File: config.mk
export PLATFORM = asap7
export DESIGN_NAME = add_round_key_stage
export DESIGN_NICKNAME = d
export VERILOG_FILES = /design/src/rtl/add_round_key_stage.sv
export SDC_FILE = /design/constraint.sdc
export NUM_CORES = 1
export LEC_CHECK = 0
export BUFFER_PORTS_ARGS = -buffer_cell BUFx2_ASAP7_75t_R
export CORE_MARGIN = 0.75
export CORE_UTILIZATION = 27
export CORNER = BC
export CTS_CLUSTER_DIAMETER = 40
export DETAILED_ROUTE_END_ITERATION = 8
export GPL_TIMING_DRIVEN = 0
export SLEW_MARGIN = 20
export SYNTH_ARGS = -nofsm -noshare
export SYNTH_HDL_FRONTEND = slang
export SYNTH_SLANG_ARGS = --single-unit
File: constraint.sdc
# times in ps, capacitances in fF
create_clock -name clk -period 284 [get_ports clk]
set_input_delay 56.8 -clock clk [delete_from_list [all_inputs] [get_ports clk]]
set_output_delay 56.8 -clock clk [all_outputs]
set_load 3 [all_outputs]
File: src/rtl/add_round_key_stage.sv
// Registered AddRoundKey stage: S1 holds a beat while its round key is read,
// OUT holds state ^ key on a valid/ready output.
module ark_lane #(
    parameter int VEC_W = 8
) (
    input  logic [VEC_W-1:0] a,
    input  logic [VEC_W-1:0] b,
    output logic [VEC_W-1:0] y
);
    assign y = a ^ b;
endmodule

module add_round_key_stage #(
    parameter int NR  = 10,
    parameter int RKW = 4
) (
    input  logic           clk,
    input  logic           rst,
    input  logic           in_valid,
    output logic           in_ready,
    input  logic [127:0]   in_state,
    input  logic           in_first,
    output logic [RKW-1:0] rk_addr,
    input  logic [127:0]   rk_data,
    output logic           out_valid,
    input  logic           out_ready,
    output logic [127:0]   out_state,
    output logic [RKW-1:0] out_round,
    output logic           out_last
);
    localparam int NUM_LANES = 16;
    localparam int VEC_W     = 8;
    localparam logic [RKW-1:0] LAST_RND = RKW'(NR);

    typedef struct packed {
        logic [NUM_LANES-1:0][VEC_W-1:0] state;
        logic [RKW-1:0]                  round;
    } beat_t;

    beat_t                           s1_q;
    logic                            s1_valid;
    logic [RKW-1:0]                  rc;
    logic [RKW-1:0]                  beat_round;
    logic                            in_fire;
    logic                            s1_adv;
    logic [NUM_LANES-1:0][VEC_W-1:0] rk_lanes;
    logic [NUM_LANES-1:0][VEC_W-1:0] xor_res;

    assign beat_round = in_first ? '0 : rc;
    assign s1_adv     = s1_valid & (~out_valid | out_ready);
    assign in_ready   = ~rst & (~s1_valid | s1_adv);
    assign in_fire    = in_valid & in_ready;
    // Hold the address on S1's round while it stalls so rk_data stays matched.
    assign rk_addr    = rst ? '0 : (in_fire ? beat_round : s1_q.round);
    assign rk_lanes   = rk_data;

    for (genvar g = 0; g < NUM_LANES; g++) begin : g_lane
        ark_lane #(.VEC_W(VEC_W)) u_lane (
            .a (s1_q.state[g]),
            .b (rk_lanes[g]),
            .y (xor_res[g])
        );
    end

    always_ff @(posedge clk) begin
        if (rst) begin
            s1_valid  <= 1'b0;
            s1_q      <= '0;
            rc        <= '0;
            out_valid <= 1'b0;
            out_state <= '0;
            out_round <= '0;
            out_last  <= 1'b0;
        end else begin
            if (in_fire) begin
                s1_q.state <= in_state;
                s1_q.round <= beat_round;
                rc         <= (beat_round == LAST_RND) ? '0 : beat_round + 1'b1;
            end
            s1_valid  <= in_fire | (s1_valid & ~s1_adv);
            out_valid <= s1_adv | (out_valid & ~out_ready);
            if (s1_adv) begin
                out_state <= xor_res;
                out_round <= s1_q.round;
                out_last  <= (s1_q.round == LAST_RND);
            end
        end
    end
endmodule

==> key figures, run 1 <==
Status
  – Outcome: complete, but fails checks
  – Failing checks: negative setup slack

Floorplan
  – FP Rows: 93
  – Initial Util: 27.3%
  – Core area: 635 µm²
  – Full die area: 719 µm²
  – Die width: 26.8 µm
  – Ports: 400
  – Die Span Y: 26.8 µm

Route
  – DRC violations left: 0
  – Post-DRT Antenna Nets: 0
  – Routed vias: 12748
  – Vias per cell: 6.66
  – TritonRoute pass-1 iters: 3
  – M2 WL: 1920 µm
  – WL final: 4910 µm
  – DR WL M4: 484 µm
  – DR WL/cell: 2.56 µm
  – DRT iter0 DRCs: 268
  – M3 wire len: 2180 µm

Timing
  – Maximum clock frequency: 3.40 GHz
  – Min Clock Period, post-route: 294 ps
  – Fin. Hold Viols: 0
  – Final setup fails: 4
  – Final Cycle Share: 103%
  – Final Max Tran Viols: 0
  – Final Worst Setup Slack: -9.92 ps
  – Slew @ Worst Pin: 83.8 ps
  – Worst Skew: 9.02 ps
  – RSZ-0062 raised after global routing: yes
  – Max_slew headroom: 73.8%

Layout
  – Share of cells above drive strength 1: 57.7%
  – Layout area overhead: 26.6%
  – Final net count: 1932
  – Antenna diode count: 0
  – Final core occ: 34.5%
  – Fill cells: 3027
  – Finished Cell Area: 219 µm²

Setup path
  – CP required: 227 ps
  – Slowest CP cell: DFFHQNx1
  – Worst stage delay on the critical path: 42 ps
  – Worst path cell trace: BUFx6f -> NOR3x2 -> OR3x2 -> BUFx12f -> OR3x1 -> AOI21x1 -> BUFx3
  – CP startpoint kind: flop
  – Reg2reg start: out_valid
  – Worst Setup End Kind: output port
  – CP Max Fanout: 3
  – Critical path origin: s1_valid
  – Crit path buf inv count: 3
  – Crit Path Category: reg2out
  – Critical Path AT: 237 ps
  – Top Family by Delay on Critical Path: simple AND/OR/NAND/NOR gates

Placed design
  – Pre-CTS setup slack: -2.30 ps
  – Number of port buffers: 399
  – Placed cell areas: 209 µm²
  – GPL Wtd Cong: 0.560
  – Post-DP HPWL: 3910 µm

Pwr
  – Clk network pwr share: 30.5%
  – Power share of the sequential group: 46.6%
  – VDD IR max: 5.01 mV
  – Net Sw Frac: 26.5%
  – Pwr dens: 16500 nW/µm²
  – Net Switching: 0.000957 W
  – Combinational power share: 22.9%
  – Pint: 0.00266 W
  – Leak: 136 nW

Yosys
  – Top post-synthesis cells by count: DFFHQNx1 (271), INVx1 (144), OR3x1 (140)
  – Mapped Cells: 1211
  – Distinct cells, synth: 21
  – Synth top area share: 45.6%
  – #FFs+latches synth: 271
  – Top_reg_cell synth: DFFHQNx1
  – Post-synth top area cell: DFFHQNx1
  – Syn Std Cell Area: 173 µm²
  – FFs w/ async S/R, synth: 0%
  – Yosys warns: 1
  – Most common cell in the netlist: DFFHQNx1
  – Syn_nets: 1472
  – Synth area leaders: DFFHQNx1 (46%), XNOR2x2 (12%), OA211x2 (9.0%)
  – Register area share after synthesis: 45.6%
  – Syn avg cell area: 0.143 µm²

Global routing
  – Largest net degree at the start of global routing: 24
  – Gr busiest metal: M2
  – Grt total ovfl: 0
  – Number of global-route vias before repair: 12455
  – M2 global-route usage: 17.4%
  – Grt M3 use: 15.3%
  – GR M4 Demand/Resource: 3.42%
  – First-pass GRT wire length: 7220 µm
  – GRT Util Overall: 8.03%

Run
  – Max cap viols: 0

Clock tree
  – CTS buffer count: 16
  – Worst skew pair latency: 69 ps
  – CTS max path bufs: 3
  – Clock root buffer: BUFx8
  – Clock Sink Count: 271
  – Clock transition at path regs: 24 ps
  – CTS tree: built
  – H-tree levels: 1

Hold path
  – Min-Delay Path Class: in2reg
  – Hold path startpoint: in_valid
metal layers:
layer / vias up / share of wire [%]
M1: 5003 / -
M2: 6784 / 39
M3: 697 / 44
M4: 262 / 9.9
M5: 2 / 6.5
M6: 0 / 0
M7: - / 0
area by class of cell:
| class | instances | area, µm² | share of cell area, % |
|---|---|---|---|
| Buffer | 101 | 7.89 | 3.60 |
| Clock buffer | 25 | 5.98 | 2.73 |
| Clock inverter | 2 | 0.423 | 0.193 |
| Tap cell | 233 | 6.79 | 3.10 |
| Inverter | 144 | 6.30 | 2.88 |
| Multi-Input combinational cell | 693 | 80.1 | 36.6 |
| Timing Repair Buffer | 444 | 32.6 | 14.9 |
| Sequential cell | 271 | 79.0 | 36.1 |
registers in the layout, indices dropped and copies added, names as in the netlist:
signal	cells
rc	4
s1_q	132
out_last	1
out_valid	1
s1_valid	1
out_round	4
out_state	128
worst register-to-register path: stages (launching register included):
cell      delay (ps)
DFFHQNx2          49
BUFx3             19
NOR2x1            20
NOR2x1            43
BUFx2             43
BUFx2             30
OA211x2           30
power by group through the flow:
stage          Combinational, W  Clock, W  Sequential (W)
6_report               0.000827   0.00110         0.00168
3_3_place_gp           0.000814         0         0.00173
2_1_floorplan          0.000598         0         0.00172
5_1_grt                0.000865   0.00116         0.00169
4_1_cts                0.000828   0.00112         0.00169
3_5_place_dp           0.000818         0         0.00173
placed cells by master (no fill, tap or decap), types with 2 or more instances in the layout:
master / n
AO21x1: 4
BUFx6f: 2
DFFHQNx1: 270
BUFx8: 3
BUFx3: 28
AOI21x1: 2
INVx1: 144
OA211x2: 133
OR4x1: 3
NAND2x1: 10
BUFx2: 516
OR3x1: 139
NOR3x2: 2
OA21x2: 130
NOR2x1: 3
AO32x1: 3
AND3x1: 5
BUFx16f: 14
XNOR2x2: 128
BUFx4f: 5
OAI21x1: 128
worst paths after layout:
| check | end | slack [ps] | depth (start not counted) |
|---|---|---|---|
| worst max-delay path | rk_addr[1] | -10 | 7 |
| worst min-delay path | s1_valid | 2 | 2 |
| worst max register to register | out_state[72] | 48 | 6 |
| worst min register to register | s1_q[0] | 47 | 2 |
cell families after synthesis:
logic type | share of synthesized area [%]
compound gates | 25.8
flops | 45.6
buf+inv | 8.18
simple gates | 8.52
xor+xnor | 11.9
through the flow:
stage / TNS, ps / hold slack (ps) / instances / total power [W]
after floorplan: 0 / 43.3 / 1211 / 0.00232
after global placement: -0.683 / 45.4 / 1843 / 0.00254
after detailed placement: -2.30 / 45.0 / 1843 / 0.00255
after CTS: -31.1 / 0.0410 / 1891 / 0.00364
after global routing: -61.6 / 0.0931 / 1913 / 0.00372
final: -37.3 / 1.83 / 1913 / 0.00361
timing repair:
action                                  4_1_cts  5_1_grt
endpoints found under the setup margin        4        4
setup buffers                                10        1
endpoints found under the hold margin        13       21
hold buffers                                 13       21
pin swaps                                     9        2
gates resized for setup                      12        1
No activity file was read; power rests on OpenSTA's default activity.
==> inputs of run 2 (changes only) <==
CORE_UTILIZATION = 53   (was 27)
PLACE_DENSITY = 0.82   (was unset)
==> run 2 against run 1 <==
The flow still finishes with violations (negative setup slack). Clock power up 7%. Die area down 47%. Sequential share of layout area down 0.82 points. Critical path depth unchanged. Clock skew down 2.9 ps. Maximum frequency down 0.85%. Worst setup slack worse by 2.5 ps. Utilization up 35 points. Count of clock-buffer cells in the layout up 29. Final cell count up 0.99%. First-iteration DRC count up 10%. Routed wire length down 13%. Critical path type unchanged.
==> key figures, run 2 (same netlist as run 1, synthesis figures left out) <==
Placed design
  – GPL Wtd Cong: 0.581 (+3.9%)
  – Pre-CTS setup slack: 1.66 ps (+3.95 ps)
  – Number of port buffers: 399 (unchanged)
  – Post-DP HPWL: 3200 µm (-18%)

Global routing
  – Largest net degree at the start of global routing: 19 (-21%)
  – GR M4 Demand/Resource: 5.13% (+1.7 points)
  – Grt M3 use: 25.8% (+11 points)
  – First-pass GRT wire length: 6480 µm (-10%)
  – Grt total ovfl: 0 (unchanged)
  – M2 global-route usage: 27.6% (+10 points)
  – GRT Util Overall: 13.0% (+5.0 points)
  – Number of global-route vias before repair: 12907 (+3.6%)
  – Gr busiest metal: M2

Layout
  – Final core occ: 69.8% (+35 points)
  – Layout area overhead: 29.5%
  – Largest regs: s1_q: 132 flops, out_state: 128 flops
  – Top reg by flops: s1_q
  – Final net count: 2040 (+5.6%)
  – Most frequent cells in the layout: BUFx2 (623), DFFHQNx1 (270), INVx1 (144)
  – Share of cells above drive strength 1: 60.4% (+2.8 points)
  – Antenna diode count: 0 (unchanged)
  – Max reg flops: 132 (unchanged)
  – Most common cell after layout, fill and taps aside: BUFx2

Setup path
  – Critical Path AT: 240 ps (+3 ps)
  – CP Max Fanout: 3 (unchanged)
  – CP startpoint kind: flop
  – CP required: 227 ps (about the same)
  – Worst Setup End Kind: output port
  – Crit Path Category: reg2out

Timing
  – Hold WS: 6.85 ps (+5.01 ps)
  – Final Worst Setup Slack: -12.4 ps (-2.52 ps)
  – Max_slew headroom: 75.8% (+2.0 points)
  – Worst Skew: 6.14 ps (-2.88 ps)
  – Min Clock Period, post-route: 296 ps (+2.52 ps)
  – Final setup fails: 4 (unchanged)
  – Final Cycle Share: 104% (+0.89 points)
  – RSZ-0062 raised after global routing: yes
  – Fin. Hold Viols: 0 (unchanged)
  – Final Max Tran Viols: 0 (unchanged)
  – Maximum clock frequency: 3.37 GHz (-0.85%)
  – Slew @ Worst Pin: 77.4 ps (-6.38 ps)

Route
  – Vias per cell: 6.95 (+4.3%)
  – Routed vias: 13428 (+5.3%)
  – Post-DRT Antenna Nets: 0 (unchanged)
  – TritonRoute pass-1 iters: 4 (+1)
  – DR WL/cell: 2.20 µm (-14%)
  – DRT iter0 DRCs: 295 (+10%)
  – WL final: 4250 µm (-13%)
  – DRC violations left: 0 (unchanged)

Clock tree
  – Worst skew pair latency: 76 ps (+7 ps)
  – Clock root buffer: BUFx4
  – CTS buffer count: 31 (+15)
  – CTS tree: built
  – H-tree levels: 1 (unchanged)
  – CTS max path bufs: 3 (unchanged)
  – Clock Sink Count: 271 (unchanged)
  – Clock transition at path regs: 13 ps (-11 ps)

Pwr
  – Pwr dens: 16600 nW/µm² (+0.62%)
  – Leak: 141 nW (+3.2%)
  – VDD IR max: 4.10 mV (-18%)

Floorplan
  – Die width: 19.6 µm (-27%)
  – Die Span Y: 19.6 µm (-27%)
  – Core area: 321 µm² (-49%)
  – Ports: 400 (unchanged)
  – FP Rows: 66 (-29%)
  – Full die area: 383 µm² (-47%)
  – Initial Util: 53.9% (+27 points)

Hold path
  – Min-Delay Path Class: in2reg

Run
  – Max cap viols: 0 (unchanged)

Status
  – Outcome: complete, but fails checks
  – Failing checks: negative setup slack
-- run 2: final cells by class --
type                            count  area, µm²
Multi-Input combinational cell    693       79.9
Clock buffer                       54       7.83
Inverter                          144       6.30
Timing Repair Buffer              537       39.3
Sequential cell                   271       79.0
Tap cell                          132       3.85
Fill cell                        1495       97.2
Buffer                            101       7.89
-- run 2: stage by stage --
stage / cell area (µm²) / TNS (ps) / power (W) / cells
2_1_floorplan: 173 / 0 / 0.00232 / 1211
3_3_place_gp: 206 / 0 / 0.00252 / 1742
3_5_place_dp: 206 / 0 / 0.00253 / 1742
4_1_cts: 224 / -60.9 / 0.00373 / 1930
5_1_grt: 224 / -87.4 / 0.00381 / 1932
6_report: 224 / -45.1 / 0.00372 / 1932
-- run 2: layer usage --
metal | routed length (µm) | vias to the layer above
M7 | 0 | -
M6 | 0 | 0
M5 | 319 | 0
M4 | 516 | 306
M3 | 1950 | 958
M2 | 1460 | 6932
M1 | - | 5232
-- run 2: final timing paths --
path / from / to / slack [ps] / cells past startpoint
hold / removal: in_state[43] / s1_q[47] / 7 / 3
hold reg to reg: s1_q[2] / s1_q[2] / 47 / 2
setup reg to reg: out_valid / out_state[51] / 59 / 6
setup / recovery: s1_valid / rk_addr[1] / -12 / 7
-- run 2: report_power, final --
part,internal (W),switching (W)
sequential,0.00160,0.0000848
clock,0.000678,0.000506
combinational,0.000500,0.000349
-- run 2: what timing repair did --
item / in CTS / in global routing
setup endpoints to repair: 4 / 4
resized for setup: 11 / 0
pin swaps: 9 / 4
endpoints found under the hold margin: 129 / 0
setup buffers: 7 / 2
hold buffers: 129 / 0
-- run 2: worst max-delay path, stage by stage (launching register included) --
cell,delay (ps)
DFFHQNx1,39
BUFx6f,15
NOR3x2,8
OR3x2,32
BUFx12f,16
OR3x1,24
AOI21x1,11
BUFx3,18
==> inputs of run 3 (changes only) <==
CORE_ASPECT_RATIO = 1.4   (was unset)
GPL_ROUTABILITY_DRIVEN = 1   (was unset)
HOLD_SLACK_MARGIN = 15.0   (was unset)
==> run 3 against run 2 <==
The flow still finishes with violations (negative setup slack). Combinational power increased by 8.6%. First-iteration DRC count decreased by 23%. Final cell count increased by 12%. Worst setup slack improved by 0.54 ps. Critical path depth unchanged. Utilization increased by 4.8 points. Critical endpoint unchanged.
==> key figures, run 3 (same netlist as run 1, synthesis figures left out) <==
Hold path
  – Hold path startpoint: in_state[9]
  – Worst Hold Path EP: s1_q[13]
  – Min-Delay Path Class: in2reg
  – Worst hold stages: 4 (+1)

Route
  – Vias per cell: 6.85 (-1.5%)
  – Post-DRT Antenna Nets: 0 (unchanged)
  – DRT iter0 DRCs: 227 (-23%)
  – TritonRoute pass-1 iters: 6 (+2)
  – DR WL M4: 552 µm (+7.0%)
  – WL final: 4790 µm (+13%)
  – M3 wire len: 2400 µm (+23%)
  – DR WL/cell: 2.22 µm (+1.0%)
  – Routed vias: 14774 (+10%)
  – DRC violations left: 0 (unchanged)
  – M2 WL: 1470 µm (+1.0%)

Layout
  – Share of cells above drive strength 1: 64.5% (+4.0 points)
  – Max reg flops: 132 (unchanged)
  – Antenna diode count: 0 (unchanged)
  – Final net count: 2242 (+9.9%)
  – Non-Filler Instances: 2157 (+12%)
  – Footprint of the multi-input gates: 80.1 µm² (+0.16%)
  – Final core occ: 74.5% (+4.8 points)
  – Finished Cell Area: 239 µm² (+6.6%)
  – Fill cells: 1285 (-14%)
  – Layout area overhead: 38.1%
  – Top reg by flops: s1_q
  – Most common cell after layout, fill and taps aside: BUFx2
  – FF/Latch Area: 79.0 µm² (unchanged)
  – Largest regs: s1_q: 132 flops, out_state: 128 flops
  – Most frequent cells in the layout: BUFx2 (827), DFFHQNx1 (270), INVx1 (144)

Setup path
  – Critical path origin: s1_valid
  – Crit Path Category: reg2out
  – R2R Path End: out_state[52]
  – Reg2reg start: out_valid
  – CP startpoint kind: flop
  – Reg2reg path depth: 6 (unchanged)
  – Worst Setup End Kind: output port
  – Critical Path AT: 239 ps (about the same)
  – CP Max Fanout: 3 (unchanged)
  – FF-to-FF setup slack: 52 ps (-6 ps)
  – CP required: 227 ps (about the same)

Timing
  – Max_slew headroom: 76.1% (+0.30 points)
  – Maximum clock frequency: 3.38 GHz (+0.18%)
  – Worst Skew: 5.87 ps (-0.274 ps)
  – Final Cycle Share: 104% (-0.19 points)
  – Fin. Hold Viols: 0 (unchanged)
  – Final Worst Setup Slack: -11.9 ps (+0.543 ps)
  – RSZ-0062 raised after global routing: yes
  – Slew @ Worst Pin: 76.4 ps (-0.956 ps)
  – Final Max Tran Viols: 0 (unchanged)
  – Min Clock Period, post-route: 296 ps (-0.543 ps)
  – Final setup fails: 4 (unchanged)

Pwr
  – Pint: 0.00274 W (-1.5%)
  – Pwr dens: 15500 nW/µm² (-6.6%)
  – Net Sw Frac: 26.1% (+0.84 points)
  – Net Switching: 0.000967 W (+2.9%)
  – Power share of the sequential group: 45.6% (+0.2 points)
  – Clk network pwr share: 29.6% (-2.2 points)
  – VDD IR max: 6.92 mV (+69%)
  – Combinational power share: 24.9% (+2.1 points)
  – Leak: 149 nW (+5.8%)

Clock tree
  – Clock Sink Count: 271 (unchanged)
  – CTS max path bufs: 3 (unchanged)
  – Clock transition at path regs: 14 ps (about the same)
  – Worst skew pair latency: 76 ps (about the same)
  – CTS tree: built
  – Clock root buffer: BUFx4
  – H-tree levels: 1 (unchanged)
  – CTS buffer count: 29 (-6.5%)

Placed design
  – Placed cell areas: 207 µm² (+0.34%)
  – Dpl cells: 1766 (+1.4%)
  – GPL Wtd Cong: 0.590 (+1.5%)
  – Number of port buffers: 399 (unchanged)
  – Post-DP HPWL: 3270 µm (+2.3%)

Global routing
  – First-pass GRT wire length: 6910 µm (+6.6%)
  – GRT Util Overall: 13.9% (+0.84 points)
  – Grt total ovfl: 0 (unchanged)
  – Grt M3 use: 29.4% (+3.6 points)
  – Largest net degree at the start of global routing: 19 (unchanged)
  – Number of global-route vias before repair: 13917 (+7.8%)
  – Gr busiest metal: M3
  – M2 global-route usage: 27.5% (-0.029 points)
  – GR M4 Demand/Resource: 4.33% (-0.80 points)

Floorplan
  – FP Rows: 78 (+18%)
  – Ports: 400 (unchanged)
  – Die width: 16.8 µm (-14%)
  – Full die area: 384 µm² (+0.21%)
  – Initial Util: 54.0% (+0.12 points)
  – Core area: 321 µm² (-0.22%)
  – Die Span Y: 22.9 µm (+17%)

Status
  – Outcome: complete, but fails checks
  – Failing checks: negative setup slack

Run
  – Max cap viols: 0 (unchanged)
run 3: timing repair:
action,CTS,global route
gates resized for setup,11,1
pin swaps,9,3
setup endpoints to repair,4,4
setup buffers,8,2
endpoints found under the hold margin,135,73
hold buffers,259,73
run 3: power groups by stage:
stage	Combinational, W	Clock (W)	Sequential (W)
2_1_floorplan	0.000598	0	0.00172
3_3_place_gp	0.000794	0	0.00173
3_5_place_dp	0.000801	0	0.00173
4_1_cts	0.000885	0.00109	0.00169
5_1_grt	0.000951	0.00114	0.00169
6_report	0.000921	0.00110	0.00169
run 3: worst max-delay path by stage:
stage,endpoint,depth (start not counted)
4_1_cts,rk_addr[0],7
5_1_grt,rk_addr[0],7
6_report,rk_addr[1],7
3_5_place_dp,rk_addr[1],9
2_1_floorplan,rk_addr[1],7
3_3_place_gp,rk_addr[1],9
run 3: metal layers:
metal / part of all wire (%) / vias up
M1: - / 5634
M2: 31 / 7617
M3: 50 / 1215
M4: 12 / 308
M5: 7.6 / 0
M6: 0 / 0
M7: 0 / -
run 3: final cells by class:
| type | instances | share of cell area, % |
|---|---|---|
| Multi-Input combinational cell | 693 | 33.5 |
| Timing Repair Buffer | 741 | 22.7 |
| Tap cell | 156 | 1.90 |
| Clock buffer | 50 | 2.88 |
| Buffer | 101 | 3.30 |
| Inverter | 144 | 2.64 |
| Sequential cell | 271 | 33.1 |
| Clock inverter | 1 | 0.0305 |
run 3: metrics by stage:
step | setup slack (ps) | total power (W) | TNS [ps] | hold WS (ps)
after global routing | -23.4 | 0.00378 | -89.7 | 14.8
final | -11.9 | 0.00370 | -46.5 | 18.6
after CTS | -16.0 | 0.00366 | -62.9 | 15.0
after detailed placement | 1.95 | 0.00253 | 0 | 45.2
after floorplan | 46.4 | 0.00232 | 0 | 43.3
after global placement | 3.36 | 0.00252 | 0 | 44.6
run 3: worst max-delay path, stage by stage (launching register included):
cell      delay, ps
DFFHQNx1         39
BUFx6f           15
NOR3x2            8
OR3x2            32
BUFx12f          16
OR3x1            24
AOI21x1           9
BUFx3            18
